Note: the PDK is modified. The flow below ran on IHP SG13G2 with a modified .lib file, in which the cells' delays, pin capacitances and power were randomly rescaled. The results are therefore not those of the original IHP SG13G2. The other PDK files (.lef, .gds, wire RC) are unchanged.

**src/rtl/gpio_bank_if.sv**
```systemverilog
// Core-side register access bus for gpio_bank: port select, write strobes and read path.
interface gpio_bank_if #(
  parameter int DATA_WIDTH = 8
);
  logic [1:0]            portSel;
  logic                  wrLatch;
  logic                  wrTris;
  logic                  rdEn;
  logic [DATA_WIDTH-1:0] wrData;
  logic [DATA_WIDTH-1:0] rdData;

  modport master (output portSel, wrLatch, wrTris, rdEn, wrData, input rdData);
  modport slave  (input portSel, wrLatch, wrTris, rdEn, wrData, output rdData);
endinterface

```
**src/rtl/gpio_bank.sv**
```systemverilog
// Bank of NUM_PORTS GPIO ports: output latch, TRIS, 2-flop pad sync, registered read.
// Optional change-on-input flags are built only when GPIO_CHANGE_IRQ_EN is defined.

module gpio_bank_port #(
  parameter int PORT_WIDTH = 8
) (
  input  logic                  clk,
  input  logic                  rst,
  input  logic [PORT_WIDTH-1:0] pinIn,
  input  logic                  wrLatch,
  input  logic                  wrTris,
  input  logic [PORT_WIDTH-1:0] wrData,
  output logic [PORT_WIDTH-1:0] latch,
  output logic [PORT_WIDTH-1:0] tris,
  output logic [PORT_WIDTH-1:0] sync2
);
  logic [PORT_WIDTH-1:0] sync1;

  // TRIS resets to all ones so every pad comes up as an input.
  always_ff @(posedge clk or posedge rst) begin
    if (rst) begin
      latch <= '0;
      tris  <= '1;
      sync1 <= '0;
      sync2 <= '0;
    end else begin
      if (wrLatch) latch <= wrData;
      if (wrTris)  tris  <= wrData;
      sync1 <= pinIn;
      sync2 <= sync1;
    end
  end
endmodule

module gpio_bank #(
  parameter int NUM_PORTS  = 3,
  parameter int PORT_WIDTH = 8,
  parameter int DATA_WIDTH = 8
) (
  input  logic                            clk,
  input  logic                            rst,
  gpio_bank_if.slave                      bus,
  input  logic [NUM_PORTS*PORT_WIDTH-1:0] pinIn,
  output logic [NUM_PORTS*PORT_WIDTH-1:0] pinOut,
  output logic [NUM_PORTS*PORT_WIDTH-1:0] pinOe,
  output logic [NUM_PORTS-1:0]            changeIrq
);
  logic [NUM_PORTS-1:0][PORT_WIDTH-1:0] latchArr;
  logic [NUM_PORTS-1:0][PORT_WIDTH-1:0] trisArr;
  logic [NUM_PORTS-1:0][PORT_WIDTH-1:0] sync2Arr;
  logic [NUM_PORTS-1:0]                 hit;
  logic [PORT_WIDTH-1:0]                rdMux;

  // An out-of-range portSel matches no port, so writes drop and reads mux to zero.
  for (genvar p = 0; p < NUM_PORTS; p++) begin : gPort
    assign hit[p] = (int'(bus.portSel) == p);

    gpio_bank_port #(.PORT_WIDTH(PORT_WIDTH)) uPort (
      .clk     (clk),
      .rst     (rst),
      .pinIn   (pinIn[p*PORT_WIDTH +: PORT_WIDTH]),
      .wrLatch (bus.wrLatch && hit[p]),
      .wrTris  (bus.wrTris && hit[p]),
      .wrData  (bus.wrData[PORT_WIDTH-1:0]),
      .latch   (latchArr[p]),
      .tris    (trisArr[p]),
      .sync2   (sync2Arr[p])
    );
  end

  assign pinOut = latchArr;
  assign pinOe  = ~trisArr;

  // Reads see synchronised pad state, never the latch, so RMW reflects the pads.
  always_comb begin
    rdMux = '0;
    for (int p = 0; p < NUM_PORTS; p++)
      if (hit[p]) rdMux = sync2Arr[p];
  end

  always_ff @(posedge clk or posedge rst) begin
    if (rst)            bus.rdData <= '0;
    else if (bus.rdEn)  bus.rdData <= DATA_WIDTH'(rdMux);
  end

`ifdef GPIO_CHANGE_IRQ_EN
  logic [NUM_PORTS-1:0][PORT_WIDTH-1:0] snap;
  logic [NUM_PORTS-1:0]                 irqQ;

  // A read re-arms the port: the clear wins over any mismatch seen in that same cycle.
  always_ff @(posedge clk or posedge rst) begin
    if (rst) begin
      snap <= '0;
      irqQ <= '0;
    end else begin
      for (int p = 0; p < NUM_PORTS; p++) begin
        if (bus.rdEn && hit[p]) begin
          snap[p] <= sync2Arr[p];
          irqQ[p] <= 1'b0;
        end else if (|(trisArr[p] & (sync2Arr[p] ^ snap[p]))) begin
          irqQ[p] <= 1'b1;
        end
      end
    end
  end

  assign changeIrq = irqQ;
`else
  assign changeIrq = '0;
`endif
endmodule

```
**src/flat_wrapper.sv**
```systemverilog
// flat-port wrapper written by rule: the top's interface ports become plain ports
module gpio_bank_flat 
#(
  parameter int NUM_PORTS  = 3,
  parameter int PORT_WIDTH = 8,
  parameter int DATA_WIDTH = 8
)
  (clk, rst, pinIn, pinOut, pinOe, changeIrq, bus_portSel, bus_wrLatch, bus_wrTris, bus_rdEn, bus_wrData, bus_rdData);
  gpio_bank_if #(.DATA_WIDTH(DATA_WIDTH)) bus_i ();
  input  logic clk;
  input  logic rst;
  input  logic [NUM_PORTS*PORT_WIDTH-1:0] pinIn;
  output logic [NUM_PORTS*PORT_WIDTH-1:0] pinOut;
  output logic [NUM_PORTS*PORT_WIDTH-1:0] pinOe;
  output logic [NUM_PORTS-1:0] changeIrq;
  input wire logic [$bits(bus_i.portSel)-1:0] bus_portSel;
  input wire logic [$bits(bus_i.wrLatch)-1:0] bus_wrLatch;
  input wire logic [$bits(bus_i.wrTris)-1:0] bus_wrTris;
  input wire logic [$bits(bus_i.rdEn)-1:0] bus_rdEn;
  input wire logic [$bits(bus_i.wrData)-1:0] bus_wrData;
  output wire logic [$bits(bus_i.rdData)-1:0] bus_rdData;
  assign bus_i.portSel = bus_portSel;
  assign bus_i.wrLatch = bus_wrLatch;
  assign bus_i.wrTris = bus_wrTris;
  assign bus_i.rdEn = bus_rdEn;
  assign bus_i.wrData = bus_wrData;
  assign bus_rdData = bus_i.rdData;
  gpio_bank #(.NUM_PORTS(NUM_PORTS), .PORT_WIDTH(PORT_WIDTH), .DATA_WIDTH(DATA_WIDTH)) u_core (.clk(clk), .rst(rst), .bus(bus_i), .pinIn(pinIn), .pinOut(pinOut), .pinOe(pinOe), .changeIrq(changeIrq));
endmodule
```
**config.mk**
```make
export PLATFORM = ihp-sg13g2
export DESIGN_NAME = gpio_bank_flat
export DESIGN_NICKNAME = d
export VERILOG_FILES = /design/src/rtl/gpio_bank_if.sv /design/src/rtl/gpio_bank.sv /design/src/flat_wrapper.sv
export SDC_FILE = /design/constraint.sdc
export NUM_CORES = 1
export LEC_CHECK = 0
export BUFFER_PORTS_ARGS = -buffer_cell sg13g2_buf_2
export CAP_MARGIN = 40
export CORE_UTILIZATION = 45
export DETAILED_ROUTE_END_ITERATION = 12
export GPL_ROUTABILITY_DRIVEN = 0
export LIB_FILES = /design/modified/sg13g2_stdcell_typ_1p20V_25C.lib
export PLACE_DENSITY = 0.71
export SKIP_CTS_REPAIR_TIMING = 1
export SLEW_MARGIN = 30
export SYNTH_ARGS = -nofsm -noshare
export SYNTH_HDL_FRONTEND = slang
export SYNTH_SLANG_ARGS = --single-unit
```
**constraint.sdc**
```tcl
create_clock -name clk -period 2.61 [get_ports clk]
set_input_delay 0.3915 -clock clk [delete_from_list [all_inputs] [get_ports clk]]
set_output_delay 0.3915 -clock clk [all_outputs]
set_load 0.05 [all_outputs]
```
**ihp-sg13g2_excerpts/config.mk**
```make
# From ihp-sg13g2/config.mk (excerpt)
# A value set with ?= is a default, which the design's own settings replace.
export DONT_USE_CELLS += \
sg13g2_lgcp_1 \
sg13g2_sighold \
sg13g2_slgcp_1 \
sg13g2_dfrbp_2
export IO_PLACER_V ?= Metal2
export IO_PLACER_H ?= Metal3
export MIN_ROUTING_LAYER    ?= Metal2
export MAX_ROUTING_LAYER    ?= Metal5
```
**ihp-sg13g2_excerpts/tech.lef**
```lef
# From ihp-sg13g2/lef/sg13g2_tech.lef (excerpt)
LAYER Metal1
  TYPE ROUTING ;
  DIRECTION HORIZONTAL ;
  PITCH 0.42 ;
  WIDTH 0.16 ;
END Metal1
LAYER Metal2
  TYPE ROUTING ;
  DIRECTION VERTICAL ;
  PITCH 0.48 ;
  WIDTH 0.20 ;
END Metal2
LAYER Metal3
  TYPE ROUTING ;
  DIRECTION HORIZONTAL ;
  PITCH 0.42 ;
  WIDTH 0.20 ;
END Metal3
LAYER Metal4
  TYPE ROUTING ;
  DIRECTION VERTICAL ;
  PITCH 0.48 ;
  WIDTH 0.20 ;
END Metal4
LAYER Metal5
  TYPE ROUTING ;
  DIRECTION HORIZONTAL ;
  PITCH 0.42 ;
  WIDTH 0.20 ;
END Metal5
# From ihp-sg13g2/lef/sg13g2_stdcell.lef (excerpt)
SITE CoreSite
  CLASS CORE ;
  SIZE 0.48 BY 3.78 ;
END CoreSite
```
**ihp-sg13g2_excerpts/setRC.tcl**
```tcl
# From ihp-sg13g2/setRC.tcl (excerpt)
# Resistance in kohm and capacitance in pF, per um of wire. Final timing uses extracted values instead.
set_layer_rc -layer Metal2 -resistance 2.53519E-03 -capacitance 1.69121E-04
set_layer_rc -layer Metal3 -resistance 1.54329E-03 -capacitance 1.82832E-04
set_layer_rc -layer Metal4 -resistance 6.31424E-04 -capacitance 1.66454E-04
set_layer_rc -layer Metal5 -resistance 6.84051E-04 -capacitance 8.57431E-05
set_wire_rc -signal -resistance 2.07259E-03 -capacitance 1.73072E-04
set_wire_rc -clock -resistance 2.48603E-03 -capacitance 1.44812E-04
```
**ihp-sg13g2_excerpts/modified/cells.lib**
```liberty
/* Modified .lib (not the original IHP SG13G2 values) */
/* An excerpt, not the whole library; the values are the modified ones that the flow read. It holds,
   for a selection of cell families, the type with the most instances after synthesis of run 1. Some
   cells of the worst setup path after synthesis of run 1 are included. Delay tables are given for
   some arcs of that path, cut to the rows and columns near its slews and loads. Of an arc's
   conditions, only those that set its delay on the path are kept. The other tables are samples, cut
   to their first index points. Everything else is left out. */
/* /design/modified/sg13g2_stdcell_typ_1p20V_25C.lib (modified) */
library (sg13g2_stdcell_typ_1p20V_25C) {
  delay_model : table_lookup;
  capacitive_load_unit (1,pf);
  leakage_power_unit : "1pW";
  time_unit : "1ns";
  voltage_unit : "1V";
  nom_voltage : 1.2;
  power_lut_template (POWER_7x7ds1) {
    variable_1 : input_transition_time;
    variable_2 : total_output_net_capacitance;
  }
  lu_table_template (TIMING_DELAY_7x7ds1) {
    variable_1 : input_net_transition;
    variable_2 : total_output_net_capacitance;
  }
  power_lut_template (passive_POWER_7x1ds1) {
    variable_1 : input_transition_time;
  }
  cell (sg13g2_buf_2) {
    area : 9.072;
    cell_leakage_power : 157.944;
    pin (X) {
      direction : "output";
      function : "A";
    }
    pin (A) {
      direction : "input";
      capacitance : 0.00185967;
    }
  }
  cell (sg13g2_buf_4) {
    area : 14.5152;
    pin (X) {
      direction : "output";
      function : "A";
      timing () {
        related_pin : "A";
        timing_sense : positive_unate;
        timing_type : combinational;
        cell_rise (TIMING_DELAY_7x7ds1) {
          index_1 ("0.0186, 0.0966, 0.174");
          index_2 ("0.001, 0.0936, 0.156");
          values ( \
            "0.0573988, 0.118642, 0.1543", \
            "0.0911752, 0.153377, 0.188849", \
            "0.115076, 0.179281, 0.214616" \
          );
        }
      }
    }
    pin (A) {
      direction : "input";
      capacitance : 0.00262853;
    }
  }
  cell (sg13g2_dfrbpq_1) {
    area : 48.9888;
    cell_leakage_power : 403.308;
    pin (Q) {
      direction : "output";
      function : "IQ";
      timing () {
        related_pin : "CLK";
        timing_sense : non_unate;
        timing_type : rising_edge;
        cell_rise (TIMING_DELAY_7x7ds1) {
          index_1 ("0.0186, 0.0966, 0.174");
          index_2 ("0.001, 0.0234, 0.039");
          values ( \
            "0.117234, 0.166167, 0.198654", \
            "0.145412, 0.194776, 0.227351", \
            "0.164664, 0.213938, 0.246503" \
          );
        }
      }
    }
    pin (CLK) {
      direction : "input";
      capacitance : 0.00274198;
      internal_power () {
        rise_power (passive_POWER_7x1ds1) {
          index_1 ("0.0186, 0.0966");
          values ( \
            "0.0214308, 0.0206814" \
          );
        }
      }
    }
    pin (D) {
      direction : "input";
      capacitance : 0.00140542;
    }
    pin (RESET_B) {
      direction : "input";
      capacitance : 0.00503579;
    }
    ff (IQ,IQN) {
      clear : "RESET_B'";
      clocked_on : "CLK";
      next_state : "D";
    }
  }
  cell (sg13g2_inv_1) {
    area : 5.4432;
    cell_leakage_power : 59.223;
    pin (Y) {
      direction : "output";
      function : "!(A)";
      timing () {
        related_pin : "A";
        timing_sense : negative_unate;
        timing_type : combinational;
        cell_rise (TIMING_DELAY_7x7ds1) {
          index_1 ("0.0186, 0.0966");
          index_2 ("0.001, 0.0234");
          values ( \
            "0.0180969, 0.0747093", \
            "0.0350534, 0.112094" \
          );
        }
      }
    }
    pin (A) {
      direction : "input";
      capacitance : 0.00252336;
    }
  }
  cell (sg13g2_mux2_1) {
    area : 18.144;
    cell_leakage_power : 268.51;
    pin (X) {
      direction : "output";
      function : "(!S*A0)+(S*A1)";
      timing () {
        related_pin : "A1";
        timing_sense : positive_unate;
        timing_type : combinational;
        cell_fall (TIMING_DELAY_7x7ds1) {
          index_1 ("0.0186, 0.0966");
          index_2 ("0.001, 0.0234");
          values ( \
            "0.0775948, 0.137414", \
            "0.10294, 0.16355" \
          );
        }
      }
      timing () {
        related_pin : "S";
        timing_sense : negative_unate;
        timing_type : combinational;
        when : "(A0 * !A1)";
        cell_fall (TIMING_DELAY_7x7ds1) {
          index_1 ("0.0186, 0.0966");
          index_2 ("0.001, 0.0234");
          values ( \
            "0.110886, 0.163747", \
            "0.137594, 0.190398" \
          );
        }
      }
      internal_power () {
        related_pin : "S";
        rise_power (POWER_7x7ds1) {
          index_1 ("0.0186, 0.0966, 0.174");
          index_2 ("0.001, 0.0234, 0.039");
          values ( \
            "0.0121629, 0.0126729, 0.0127097", \
            "0.0120405, 0.0125246, 0.0126029", \
            "0.0119987, 0.0123879, 0.0124705" \
          );
        }
      }
    }
    pin (A0) {
      direction : "input";
      capacitance : 0.00297519;
    }
    pin (A1) {
      direction : "input";
      capacitance : 0.00308653;
    }
    pin (S) {
      direction : "input";
      capacitance : 0.00540383;
    }
  }
  cell (sg13g2_mux2_2) {
    area : 19.9584;
    pin (X) {
      direction : "output";
      function : "(!S*A0)+(S*A1)";
      timing () {
        related_pin : "A0";
        timing_sense : positive_unate;
        timing_type : combinational;
        cell_fall (TIMING_DELAY_7x7ds1) {
          index_1 ("0.0186, 0.0966, 0.174");
          index_2 ("0.001, 0.0468, 0.078");
          values ( \
            "0.0938752, 0.164494, 0.195814", \
            "0.120474, 0.191276, 0.222918", \
            "0.142585, 0.215074, 0.246672" \
          );
        }
      }
    }
    pin (A0) {
      direction : "input";
      capacitance : 0.00296613;
    }
    pin (A1) {
      direction : "input";
      capacitance : 0.00307654;
    }
    pin (S) {
      direction : "input";
      capacitance : 0.00539513;
    }
  }
  cell (sg13g2_nand2_1) {
    area : 7.2576;
    cell_leakage_power : 62.5591;
    pin (Y) {
      direction : "output";
      function : "!(A*B)";
      timing () {
        related_pin : "A";
        timing_sense : negative_unate;
        timing_type : combinational;
        cell_rise (TIMING_DELAY_7x7ds1) {
          index_1 ("0.0186, 0.0966");
          index_2 ("0.001, 0.0234, 0.039");
          values ( \
            "0.0172657, 0.0660138, 0.098873", \
            "0.0332163, 0.0984299, 0.132461" \
          );
        }
      }
    }
    pin (A) {
      direction : "input";
      capacitance : 0.00294365;
    }
    pin (B) {
      direction : "input";
      capacitance : 0.00303768;
    }
  }
  cell (sg13g2_nor2b_1) {
    area : 9.072;
    cell_leakage_power : 102.904;
    pin (Y) {
      direction : "output";
      function : "!(A+!B_N)";
      timing () {
        related_pin : "A";
        timing_sense : negative_unate;
        timing_type : combinational;
        cell_rise (TIMING_DELAY_7x7ds1) {
          index_1 ("0.0186, 0.0966, 0.174");
          index_2 ("0.001, 0.0234");
          values ( \
            "0.0335559, 0.159684", \
            "0.0553414, 0.193192", \
            "0.0670855, 0.224962" \
          );
        }
      }
    }
    pin (A) {
      direction : "input";
      capacitance : 0.00245572;
    }
    pin (B_N) {
      direction : "input";
      capacitance : 0.00190338;
    }
  }
  cell (sg13g2_o21ai_1) {
    area : 9.072;
    cell_leakage_power : 100.046;
    pin (Y) {
      direction : "output";
      function : "!((A1+A2)*B1)";
      timing () {
        related_pin : "A1";
        timing_sense : negative_unate;
        timing_type : combinational;
        cell_rise (TIMING_DELAY_7x7ds1) {
          index_1 ("0.0186, 0.0966, 0.174");
          index_2 ("0.001, 0.0234, 0.039");
          values ( \
            "0.05481, 0.183374, 0.271407", \
            "0.0781856, 0.209946, 0.298211", \
            "0.0933849, 0.232687, 0.321275" \
          );
        }
      }
      internal_power () {
        related_pin : "B1";
        rise_power (POWER_7x7ds1) {
          index_1 ("0.0186, 0.0966, 0.174");
          index_2 ("0.001, 0.0234, 0.039");
          values ( \
            "0.0029517, 0.0038468, 0.00383351", \
            "0.00268439, 0.00343542, 0.00350335", \
            "0.00294282, 0.0031833, 0.00342096" \
          );
        }
      }
    }
    pin (A1) {
      direction : "input";
      capacitance : 0.00262981;
    }
    pin (A2) {
      direction : "input";
      capacitance : 0.00260567;
    }
    pin (B1) {
      direction : "input";
      capacitance : 0.00250351;
    }
  }
  cell (sg13g2_tielo) {
    area : 7.2576;
    cell_leakage_power : 43.386;
    pin (L_LO) {
      direction : "output";
      function : "0";
    }
  }
}
```
(results with the modified .lib)
Cells and area after synthesis of run 1, for the excerpt's cell types
- cells by type (cell type ; count ; area (µm²)):
    dfrbpq_1 ; 104 ; 5094.8
    mux2_1 ; 32 ; 580.6
    o21ai_1 ; 32 ; 290.3
    nand2_1 ; 32 ; 232.2
    inv_1 ; 9 ; 49.0
    mux2_2 ; 8 ; 159.7
    nor2b_1 ; 8 ; 72.6
    buf_2 ; 7 ; 63.5
    buf_4 ; 1 ; 14.5
    tielo ; 1 ; 7.3
    types not in the excerpt (5) ; 14 ; 210.5
    total ; 248 ; 6775.0

Cell delays on the worst setup path before layout of run 1
Ideal clock, no wire load.
- kind: input -> register
- input arrival: 0.3915 ns
- arcs (cell type ; arc ; edges ; slew at the input (ns) ; load (pF) ; arc delay (ns) ; output arrival (ns)):
    buf_4 ; A -> X ; rise -> rise ; 0.0000 ; 0.0310 ; 0.0691 ; 0.4606
    mux2_1 ; S -> X ; rise -> fall ; 0.0381 ; 0.0029 ; 0.1221 ; 0.5828
    mux2_2 ; A0 -> X ; fall -> fall ; 0.0279 ; 0.0030 ; 0.1002 ; 0.6830
    mux2_1 ; A1 -> X ; fall -> fall ; 0.0294 ; 0.0014 ; 0.0822 ; 0.7652
- arrival time: 0.7652 ns
- required time: 2.5198 ns
- setup slack: 1.7546 ns

(results with the modified .lib)
==> results.md, run 1 <==
- Synth Register Bits: between 100 and 150
- Largest net degree at the start of global routing: 17
- Total gr overflow: 0
- Synth area leader: dfrbpq_1
- Failing checks: fanout limit
- Kind of critical path: in -> async
- Worst-path clk slew: around 30 ps
- Final hold viol count: 0
- Critical-path top delay cell: buf_1
- Final core occ: 0.550
- WP data required: around 2700 ps
- Synth Area per Inst: approximately 27 um^2
- Fillcell total: 744
- Worst Tran Pin Value: roughly 180 ps
- Remaining antenna violation count: 0
- Total clock sinks: around 100
- Max-fanout violation count: 1
- Worst Path Arrival: roughly 1200 ps
- Wire length per cell: between 20 and 30 um
- Maximum vdd drop: about 9 mV
- Pwr Density: approximately 760 nW/um^2
- Slew Viols, Final: 0
- Commonest cells in the netlist: dfrbpq_1 (104), mux2_1 (32), nand2_1 (32), o21ai_1 (32), inv_1 (9)
- Share of cells above drive strength 1: 0.340
- Status: finished with violations
- Period Utilization, post-route: 0.412
- Diodes inserted: 0
- Netlist Area Pre-Place: between 6000 and 7000 um^2
- Setup crit end kind: asynchronous set/reset pin
- Clock buffer depth: 2
- Post-DP HPWL: 8310 um
- Setup ws final: approximately 1500 ps
- Synth Flop Type: dfrbpq_1
- Die width: around 160 um
- Crit Path Max Fanout: 8
- Setup Total Neg Slack: 0 ps
- Crit path buffers/inverters: 6
- Dpl ws: about 1300 ps
- Initial antenna violation count: 0
- CP delay by family, top: buffers and inverters
- Max stage delay on crit path: 200 ps
- Row Count: 32
- Power consumption: 6.22 mW
- Maxcap violations: 0
- Area Overhead vs Synth: 20.3%
- Post-synthesis cell count: 248
- Min Clock Period, post-route: around 1100 ps
- Post-synthesis sequential area ratio: 0.752
- Fmax: 930 MHz
- Synth warnings: 1
- Max-Slew Margin vs Limit: 0.929
- Die area: approximately 25,000 um^2
- WL final: around 11,000 um
- Crit-path cells: buf_2 > inv_1 > buf_1 > buf_1 > buf_1 > buf_1
- Nets@finish: roughly 420
- Final Setup Violations: 0
- Startpoint Class: primary input
- Via-to-Cell Ratio: roughly 5.6
- IO buf count: 94
- Most common cell on crit path: buf_1
- Clock latency on the worst-skew pair: approximately 230 ps
- Starting Density: 0.458
- Share of the synthesized area in the top cell type: 0.752
- Post-synthesis cell type count: 15
- CTS tree: built
- Vias in the first global route: ~2,300
- Most frequent cell after synthesis: dfrbpq_1
- Min-delay worst type: reg -> reg
- Tap cells: 0
- Gr usage total: 0.0591
- Num CTS Buffers: 17
- Clock root cell: buf_4
- Clock Skews: about 1.7 ps
- First-pass GRT wire length: about 16,000 um
- RSZ-0062 raised after global routing: no
- LEAKAGE: about 370 nW
- Core area: ~15,000 um^2
- Chip height: 158 um
- DR iter-0 viols: 72
- DR vias: around 2,100
- DRC: 0
- Area contributors post-synth: dfrbpq_1 (75%), mux2_1 (8.6%), o21ai_1 (4.3%), nand2_1 (3.4%), mux2_2 (2.4%)
- Boundary Pins: 98
- H-tree Lvls: 4
- Drt pass-1 iters: 4
-- registers in the layout, indices dropped and copies added, names as in the netlist --
| name | flops |
|---|---|
| u_core.bus.rdData | 8 |
| u_core.gPort.uPort.sync1 | 24 |
| u_core.gPort.uPort.sync2 | 24 |
| u_core.gPort.uPort.tris | 24 |
| u_core.gPort.uPort.latch | 24 |
-- worst paths after layout --
path	from	endpoint	slack, ps	depth (start not counted)
min in group asynchronous	rst	u_core.gPort[0].uPort.sync1[3]	400	2
min reg2reg	u_core.gPort[2].uPort.sync1[0]	u_core.gPort[2].uPort.sync2[0]	140	0
max in group clk	bus_portSel[1]	u_core.gPort[2].uPort.tris[6]	1660	6
max reg2reg	u_core.gPort[1].uPort.sync2[0]	u_core.bus.rdData[0]	2120	3
min	u_core.gPort[2].uPort.sync1[0]	u_core.gPort[2].uPort.sync2[0]	140	0
max	rst	u_core.bus.rdData[0]	1540	6
-- cell usage in the layout (no fill, tap or decap), drive strengths merged --
master / synthesis / layout
nand2: 34 / 34
mux2: 40 / 40
nand3b: 4 / 4
buf: 15 / 147
o21ai: 32 / 32
nor2b: 8 / 8
dfrbpq: 104 / 104
inv: 9 / 9
tielo: 1 / 3
nor2: 1 / 1
-- kinds of logic (layout without fill, tap and decap cells) --
| logic type | count (synthesis) | count (layout) | share of synthesized area |
|---|---|---|---|
| multiplexers | 40 | 40 | 0.109 |
| AND/OR/NAND/NOR | 47 | 47 | 0.0573 |
| buffers and inverters | 24 | 156 | 0.0375 |
| other | 1 | 3 | 0.00107 |
| AO/OA/AOI/OAI | 32 | 32 | 0.0428 |
| flip-flops | 104 | 104 | 0.752 |
-- worst register-to-register path, stage by stage (launching register included) --
cell and delay (ps):
dfrbpq_1 130, mux2_1 90, mux2_2 100, mux2_1 90
-- power breakdown --
part	internal (mW)	switching, mW	total [mW]
clock network	0.739	0.345	1.08
registers	4.53	0.0493	4.58
logic	0.213	0.346	0.559
total	5.48	0.740	6.22
-- through the flow --
stage | instance area (um^2) | hold slack (ps) | std cells
2_1_floorplan | 6790 | 137 | 250
3_3_place_gp | 7640 | 137 | 357
3_5_place_dp | 7640 | 137 | 357
4_1_cts | 8150 | 142 | 382
5_1_grt | 8150 | 142 | 382
6_report | 8150 | 142 | 382
-- area by class of cell --
| cell class | instances | area (um^2) | share of cell area |
|---|---|---|---|
| inverter | 9 | 49.0 | 0.00601 |
| clock buffer | 25 | 508 | 0.0623 |
| tie | 3 | 21.8 | 0.00267 |
| timing repair buffer | 122 | 1060 | 0.130 |
| sequential | 104 | 5090 | 0.625 |
| multi-input combinational | 119 | 1420 | 0.174 |
-- metal layers --
| layer | up-vias | share of wire | global-route usage | wire (um) |
|---|---|---|---|---|
| Metal5 | - | 0 | 0 | 0 |
| Metal4 | 0 | 0.013 | 0 | 142 |
| Metal3 | 26 | 0.42 | 0.0914 | 4430 |
| Metal2 | 955 | 0.57 | 0.152 | 6060 |
| Metal1 | 1166 | - | - | - |
No activity file was read; power rests on OpenSTA's default activity.
==> run 2: changes to the inputs <==
==> constraint.sdc (replaced) <==
create_clock -name clk -period 1 [get_ports clk]
set_input_delay 0.15 -clock clk [delete_from_list [all_inputs] [get_ports clk]]
set_output_delay 0.15 -clock clk [all_outputs]
set_load 0.05 [all_outputs]
(results with the modified .lib)
==> run 2 against run 1 <==
Compared with the run above: the flow still finishes with violations (fanout limit); flip-flop and latch count unchanged; routed wire length rose by 5.1%; first-iteration DRC count down 15%; total power rose to 2.6 times the previous value; global-route usage increased by 0.15 points; non-clock buffer count up 29; worst setup slack got worse by 1200 ps; die area did not move; combinational power grew to 2.8 times the previous value; via count rose by 2.2%; critical endpoint is now pinOe[5].
==> results.md, run 2 (synthesis gave the netlist of run 1 again) <==
- Total gr overflow: 0 (unchanged)
- Hold_ws: 49.9 ps (-92.0 ps)
- Gate power share: 0.095 (+0.005)
- Kind of critical path: reg -> out
- Worst Path Arrival: 500 ps (-680 ps)
- Pwr Density: 1900 nW/um^2 (+150%)
- Starting Density: 0.458 (unchanged)
- Max stage delay on crit path: 150 ps (-50 ps)
- Sequential power share: 0.732 (-0.004)
- WL final: 11,200 um (+5.1%)
- Post-DP HPWL: 8510 um (+2.5%)
- Maxcap violations: 0 (unchanged)
- Power consumption: 16.3 mW (+160%)
- Final hold viol count: 0 (unchanged)
- DRC: 0 (unchanged)
- Startpoint Class: flop
- Setup crit end kind: output port
- Die area: 24,900 um^2 (unchanged)
- Crit path buffers/inverters: 1 (-5)
- Clock latency on the worst-skew pair: 230 ps (about the same)
- RSZ-0062 raised after global routing: no
- Clock buffer depth: 2 (unchanged)
- WP data required: 850 ps (-1870 ps)
- Maximum vdd drop: 21.5 mV (+130%)
- DR iter-0 viols: 61 (-15%)
- Failing checks: fanout limit
- Psw: 1.95 mW (+160%)
- Vias in the first global route: 2,286 (-2.5%)
- Clock share of power: 0.173 (about the same)
- Die width: 158 um (unchanged)
- Tap cells: 0 (unchanged)
- IO buf count: 94 (unchanged)
- Fillcell total: 732 (-1.6%)
- Area Overhead vs Synth: 26.7%
- Status: finished with violations
- DR vias: 2,195 (+2.2%)
- H-tree Lvls: 4 (unchanged)
- Most common cell after layout, fill and taps aside: dfrbpq_1
- Max-fanout violation count: 1 (unchanged)
- Boundary Pins: 98 (unchanged)
- Initial antenna violation count: 0 (unchanged)
- Min Clock Period, post-route: 652 ps
- Crit-path cells: buf_2
- Crit Path Max Fanout: 2 (-6)
- CTS tree: built
- Clock root cell: buf_4
- Drt pass-1 iters: 4 (unchanged)
- Remaining antenna violation count: 0 (unchanged)
- Final Setup Violations: 0 (unchanged)
- Max-Slew Margin vs Limit: 0.914 (-0.0147)
- Gr usage total: 0.0606 (+0.00146)
- Worst Tran Pin Value: 216 ps (+36.9 ps)
- Core area: 14,800 um^2 (unchanged)
- Total clock sinks: 104 (unchanged)
- Nets@finish: 444 (+7.0%)
- Worst-path clk slew: 30 ps (about the same)
- Setup Total Neg Slack: 0 ps (unchanged)
- Wire length per cell: 27.2 um (-2.4%)
- Critical-path top delay cell: dfrbpq_1
- Commonest non-fill, non-tap cells in the layout: dfrbpq_1 (104), buf_2 (95)
- Clock Skews: 2.58 ps (+0.874 ps)
- Switch share: 0.119 (+0.000305)
- First-pass GRT wire length: 16,300 um (+2.5%)
- Fmax: approximately 1500 MHz
- Slew Viols, Final: 0 (unchanged)
- Via-to-Cell Ratio: 5.34 (-5.0%)
- Largest net degree at the start of global routing: 17 (unchanged)
- Row Count: 32 (unchanged)
- Share of cells above drive strength 1: 0.321 (-0.0191)
- Num CTS Buffers: 17 (unchanged)
- Period Utilization, post-route: 0.652
- Diodes inserted: 0 (unchanged)
- P_int: 14.4 mW (+160%)
- Chip height: 158 um (unchanged)
- CP delay by family, top: flip-flops
- Min-delay worst type: in -> reg
- LEAKAGE: 355 nW (-4.1%)
==> run 2: final cells by class <==
| cell class | count | area [um^2] | share of cell area |
|---|---|---|---|
| Sequential cell | 104 | 5090 | 0.594 |
| Timing Repair Buffer | 151 | 1490 | 0.173 |
| Multi-Input combinational cell | 119 | 1420 | 0.165 |
| Clock buffer | 25 | 508 | 0.0592 |
| Inverter | 9 | 54.4 | 0.00634 |
| Tie cell | 3 | 21.8 | 0.00254 |
==> run 2: worst reg2reg max path, stage delays in order, from the launching register on <==
cell,delay [ps]
dfrbpq_1,120
mux2_1,80
mux2_2,100
mux2_1,90
==> run 2: path summary, 6_finish.rpt <==
check	slack (ps)	startpoint	endpoint	cells after the start
worst max register to register	510	u_core.gPort[0].uPort.sync2[4]	u_core.bus.rdData[4]	3
worst max-delay path	350	u_core.gPort[0].uPort.tris[5]	pinOe[5]	1
worst min-delay path	50	bus_wrData[5]	u_core.gPort[1].uPort.tris[5]	2
max in group asynchronous	520	rst	u_core.gPort[2].uPort.latch[3]	4
min in group asynchronous	170	rst	u_core.bus.rdData[5]	3
worst min register to register	140	u_core.gPort[0].uPort.sync1[0]	u_core.gPort[0].uPort.sync2[0]	0
==> run 2: stage by stage <==
step | setup WS [ps] | area (um^2) | cells | util
CTS | 336 | 8190 | 387 | 0.553
finish | 348 | 8580 | 411 | 0.580
global route | 306 | 8580 | 411 | 0.580
global placement | 205 | 7680 | 362 | 0.519
detailed placement | 177 | 7680 | 362 | 0.519
floorplan | 326 | 6790 | 250 | -
==> run 2: per-layer routing <==
metal,wire length [um],vias to the layer above,share of wire,GRT usage
Metal1,-,1227,-,-
Metal2,6740,954,0.60,0.164
Metal3,4370,14,0.39,0.0869
Metal4,62,0,0.0055,0
Metal5,0,-,0,0
==> run 2: power by group through the flow <==
| stage | Sequential (mW) | Combinational [mW] | Clock, mW |
|---|---|---|---|
| after global placement | 12.0 | 1.47 | 0 |
| after floorplan | 12.6 | 0.397 | 0 |
| after detailed placement | 12.0 | 1.49 | 0 |
| after global routing | 12.0 | 1.63 | 3.04 |
| after CTS | 12.0 | 1.49 | 2.89 |
| final | 12.0 | 1.55 | 2.83 |
==> run 3: changes to the inputs <==
==> constraint.sdc (replaced) <==
create_clock -name clk -period 0.8 [get_ports clk]
set_input_delay 0.12 -clock clk [delete_from_list [all_inputs] [get_ports clk]]
set_output_delay 0.12 -clock clk [all_outputs]
set_load 0.05 [all_outputs]
(results with the modified .lib)
==> run 3 against run 2 <==
Compared with the run above: the run still ends with fanout limit unresolved; count of clock-buffer cells in the layout is the same; global-route usage hardly changed; first-iteration DRC count up 33%; non-clock buffer count is 2 higher; clock power grew 24%; final cell count grew 0.49%; routed wire length increased by 1.4%; cell area increased by 0.34%; worst setup slack worse by 170 ps; largest cell class unchanged; highest routed layer unchanged.
==> results.md, run 3 (synthesis gave the netlist of run 1 again) <==
- Clock Skews: 1.56 ps (-1.02 ps)
- Hold_ws: 27.3 ps (-22.6 ps)
- First-pass GRT wire length: 16,600 um (+1.7%)
- Period Utilization, post-route: 0.775
- Fmax: between 1500 and 2000 MHz
- Clock root cell: buf_4
- Core area: 14,800 um^2 (unchanged)
- Maximum vdd drop: 24.3 mV (+13%)
- RSZ-0062 raised after global routing: no
- Starting Density: 0.458 (unchanged)
- Crit path buffers/inverters: 1 (unchanged)
- Critical-path top delay cell: dfrbpq_1
- Power consumption: 20.4 mW (+25%)
- Share of cells above drive strength 1: 0.339 (+0.0178)
- Worst-path clk slew: 30 ps (about the same)
- Commonest non-fill, non-tap cells in the layout: dfrbpq_1 (104), buf_2 (103), nand2_1 (32), o21ai_1 (32), mux2_1 (32)
- WP depth: 1 (unchanged)
- Boundary Pins: 98 (unchanged)
- Clock buffer depth: 2 (unchanged)
- Worst Tran Pin Value: 168 ps (-48.3 ps)
- Final hold viol count: 0 (unchanged)
- IO buf count: 94 (unchanged)
- Tap cells: 0 (unchanged)
- Dpl ws: 37.4 ps (-140 ps)
- Diodes inserted: 0 (unchanged)
- Largest net degree at the start of global routing: 17 (unchanged)
- Post-DP HPWL: 8440 um (-0.86%)
- Initial antenna violation count: 0 (unchanged)
- Max-Slew Margin vs Limit: 0.933 (+0.0192)
- Row Count: 32 (unchanged)
- Final Setup Violations: 0 (unchanged)
- Hold Crit Depth: 2 (unchanged)
- Setup Total Neg Slack: 0 ps (unchanged)
- Via-to-Cell Ratio: 5.47 (+2.4%)
- Drt pass-1 iters: 4 (unchanged)
- Die width: 158 um (unchanged)
- Cells on worst reg2reg path: 3 (unchanged)
- WP data required: 680 ps (-170 ps)
- Final instance area: 8610 um^2 (+0.34%)
- Max-fanout violation count: 1 (unchanged)
- Remaining antenna violation count: 0 (unchanged)
- Clock latency on the worst-skew pair: 230 ps (about the same)
- H-tree Lvls: 4 (unchanged)
- Maxcap violations: 0 (unchanged)
- Vias in the first global route: 2,382 (+4.2%)
- CP delay by family, top: flip-flops
- Chip height: 158 um (unchanged)
- Min-delay worst type: in -> reg
- DRC: 0 (unchanged)
- Crit-path cells: buf_2
- DR iter-0 viols: 81 (+33%)
- Kind of critical path: reg -> out
- Wire length per cell: 27.4 um (+0.91%)
- Slew Viols, Final: 0 (unchanged)
- Startpoint Class: flop
- DR vias: 2,259 (+2.9%)
- Total clock sinks: 104 (unchanged)
- R2r setup slk: 310 ps (-200 ps)
- Min Clock Period, post-route: 620 ps
- Most common cell after layout, fill and taps aside: dfrbpq_1
- Fillcell total: 742 (+1.4%)
- Num CTS Buffers: 17 (unchanged)
- Setup crit end kind: output port
- Die area: 24,900 um^2 (unchanged)
- Total gr overflow: 0 (unchanged)
- Worst Path Arrival: 500 ps (about the same)
- Pwr Density: 2370 nW/um^2 (+25%)
- Max stage delay on crit path: 150 ps (about the same)
- Placed cell area: 7710 um^2 (+0.38%)
- Area Overhead vs Synth: 27.1%
- Gr usage total: 0.0603 (-0.000283)
- Failing checks: fanout limit
- Crit Path Max Fanout: 2 (unchanged)
- CTS tree: built
- Status: finished with violations
- Nets@finish: 446 (+0.45%)
- WL final: 11,300 um (+1.4%)
- Setup ws final: 180 ps (-168 ps)
- LEAKAGE: 353 nW (-0.48%)
==> run 3: cell types whose count changed in the layout (fill, tap and decap cells not counted) <==
cell and change:
buf_1 -6, buf_2 +8
==> run 3: through the flow <==
stage | util | cells
5_1_grt | 0.582 | 413
3_5_place_dp | 0.521 | 364
4_1_cts | 0.555 | 389
2_1_floorplan | - | 250
6_report | 0.582 | 413
3_3_place_gp | 0.521 | 364
==> run 3: final timing paths <==
kind,from,to
max reg2reg,u_core.gPort[0].uPort.sync2[6],u_core.bus.rdData[6]
max,u_core.gPort[2].uPort.tris[4],pinOe[20]
min reg2reg,u_core.gPort[1].uPort.sync1[1],u_core.gPort[1].uPort.sync2[1]
min in group asynchronous,rst,u_core.gPort[0].uPort.latch[7]
min,bus_wrData[0],u_core.gPort[2].uPort.tris[0]
max in group asynchronous,rst,u_core.gPort[2].uPort.sync1[6]
==> run 3: final cells by class <==
type	instances	area (um^2)	share of cell area
clock buffers	25	508	0.0590
inverters	9	54.4	0.00632
multi-input cells	119	1420	0.165
flip-flops and latches	104	5090	0.592
tie cells	3	21.8	0.00253
repair buffers	153	1520	0.176
==> run 3: routing by layer <==
metal,global-route usage,routed length (um),up-vias
Metal5,0,0,-
Metal4,0,99,0
Metal3,0.0892,4420,14
Metal2,0.160,6810,1010
Metal1,-,-,1235
==> run 3: report_power, final <==
part           internal [mW]  total, mW  switching, mW
Sequential              14.8       14.9          0.160
Combinational          0.790       1.94           1.15
Clock                   2.41       3.52           1.11
Total                   18.0       20.4           2.42
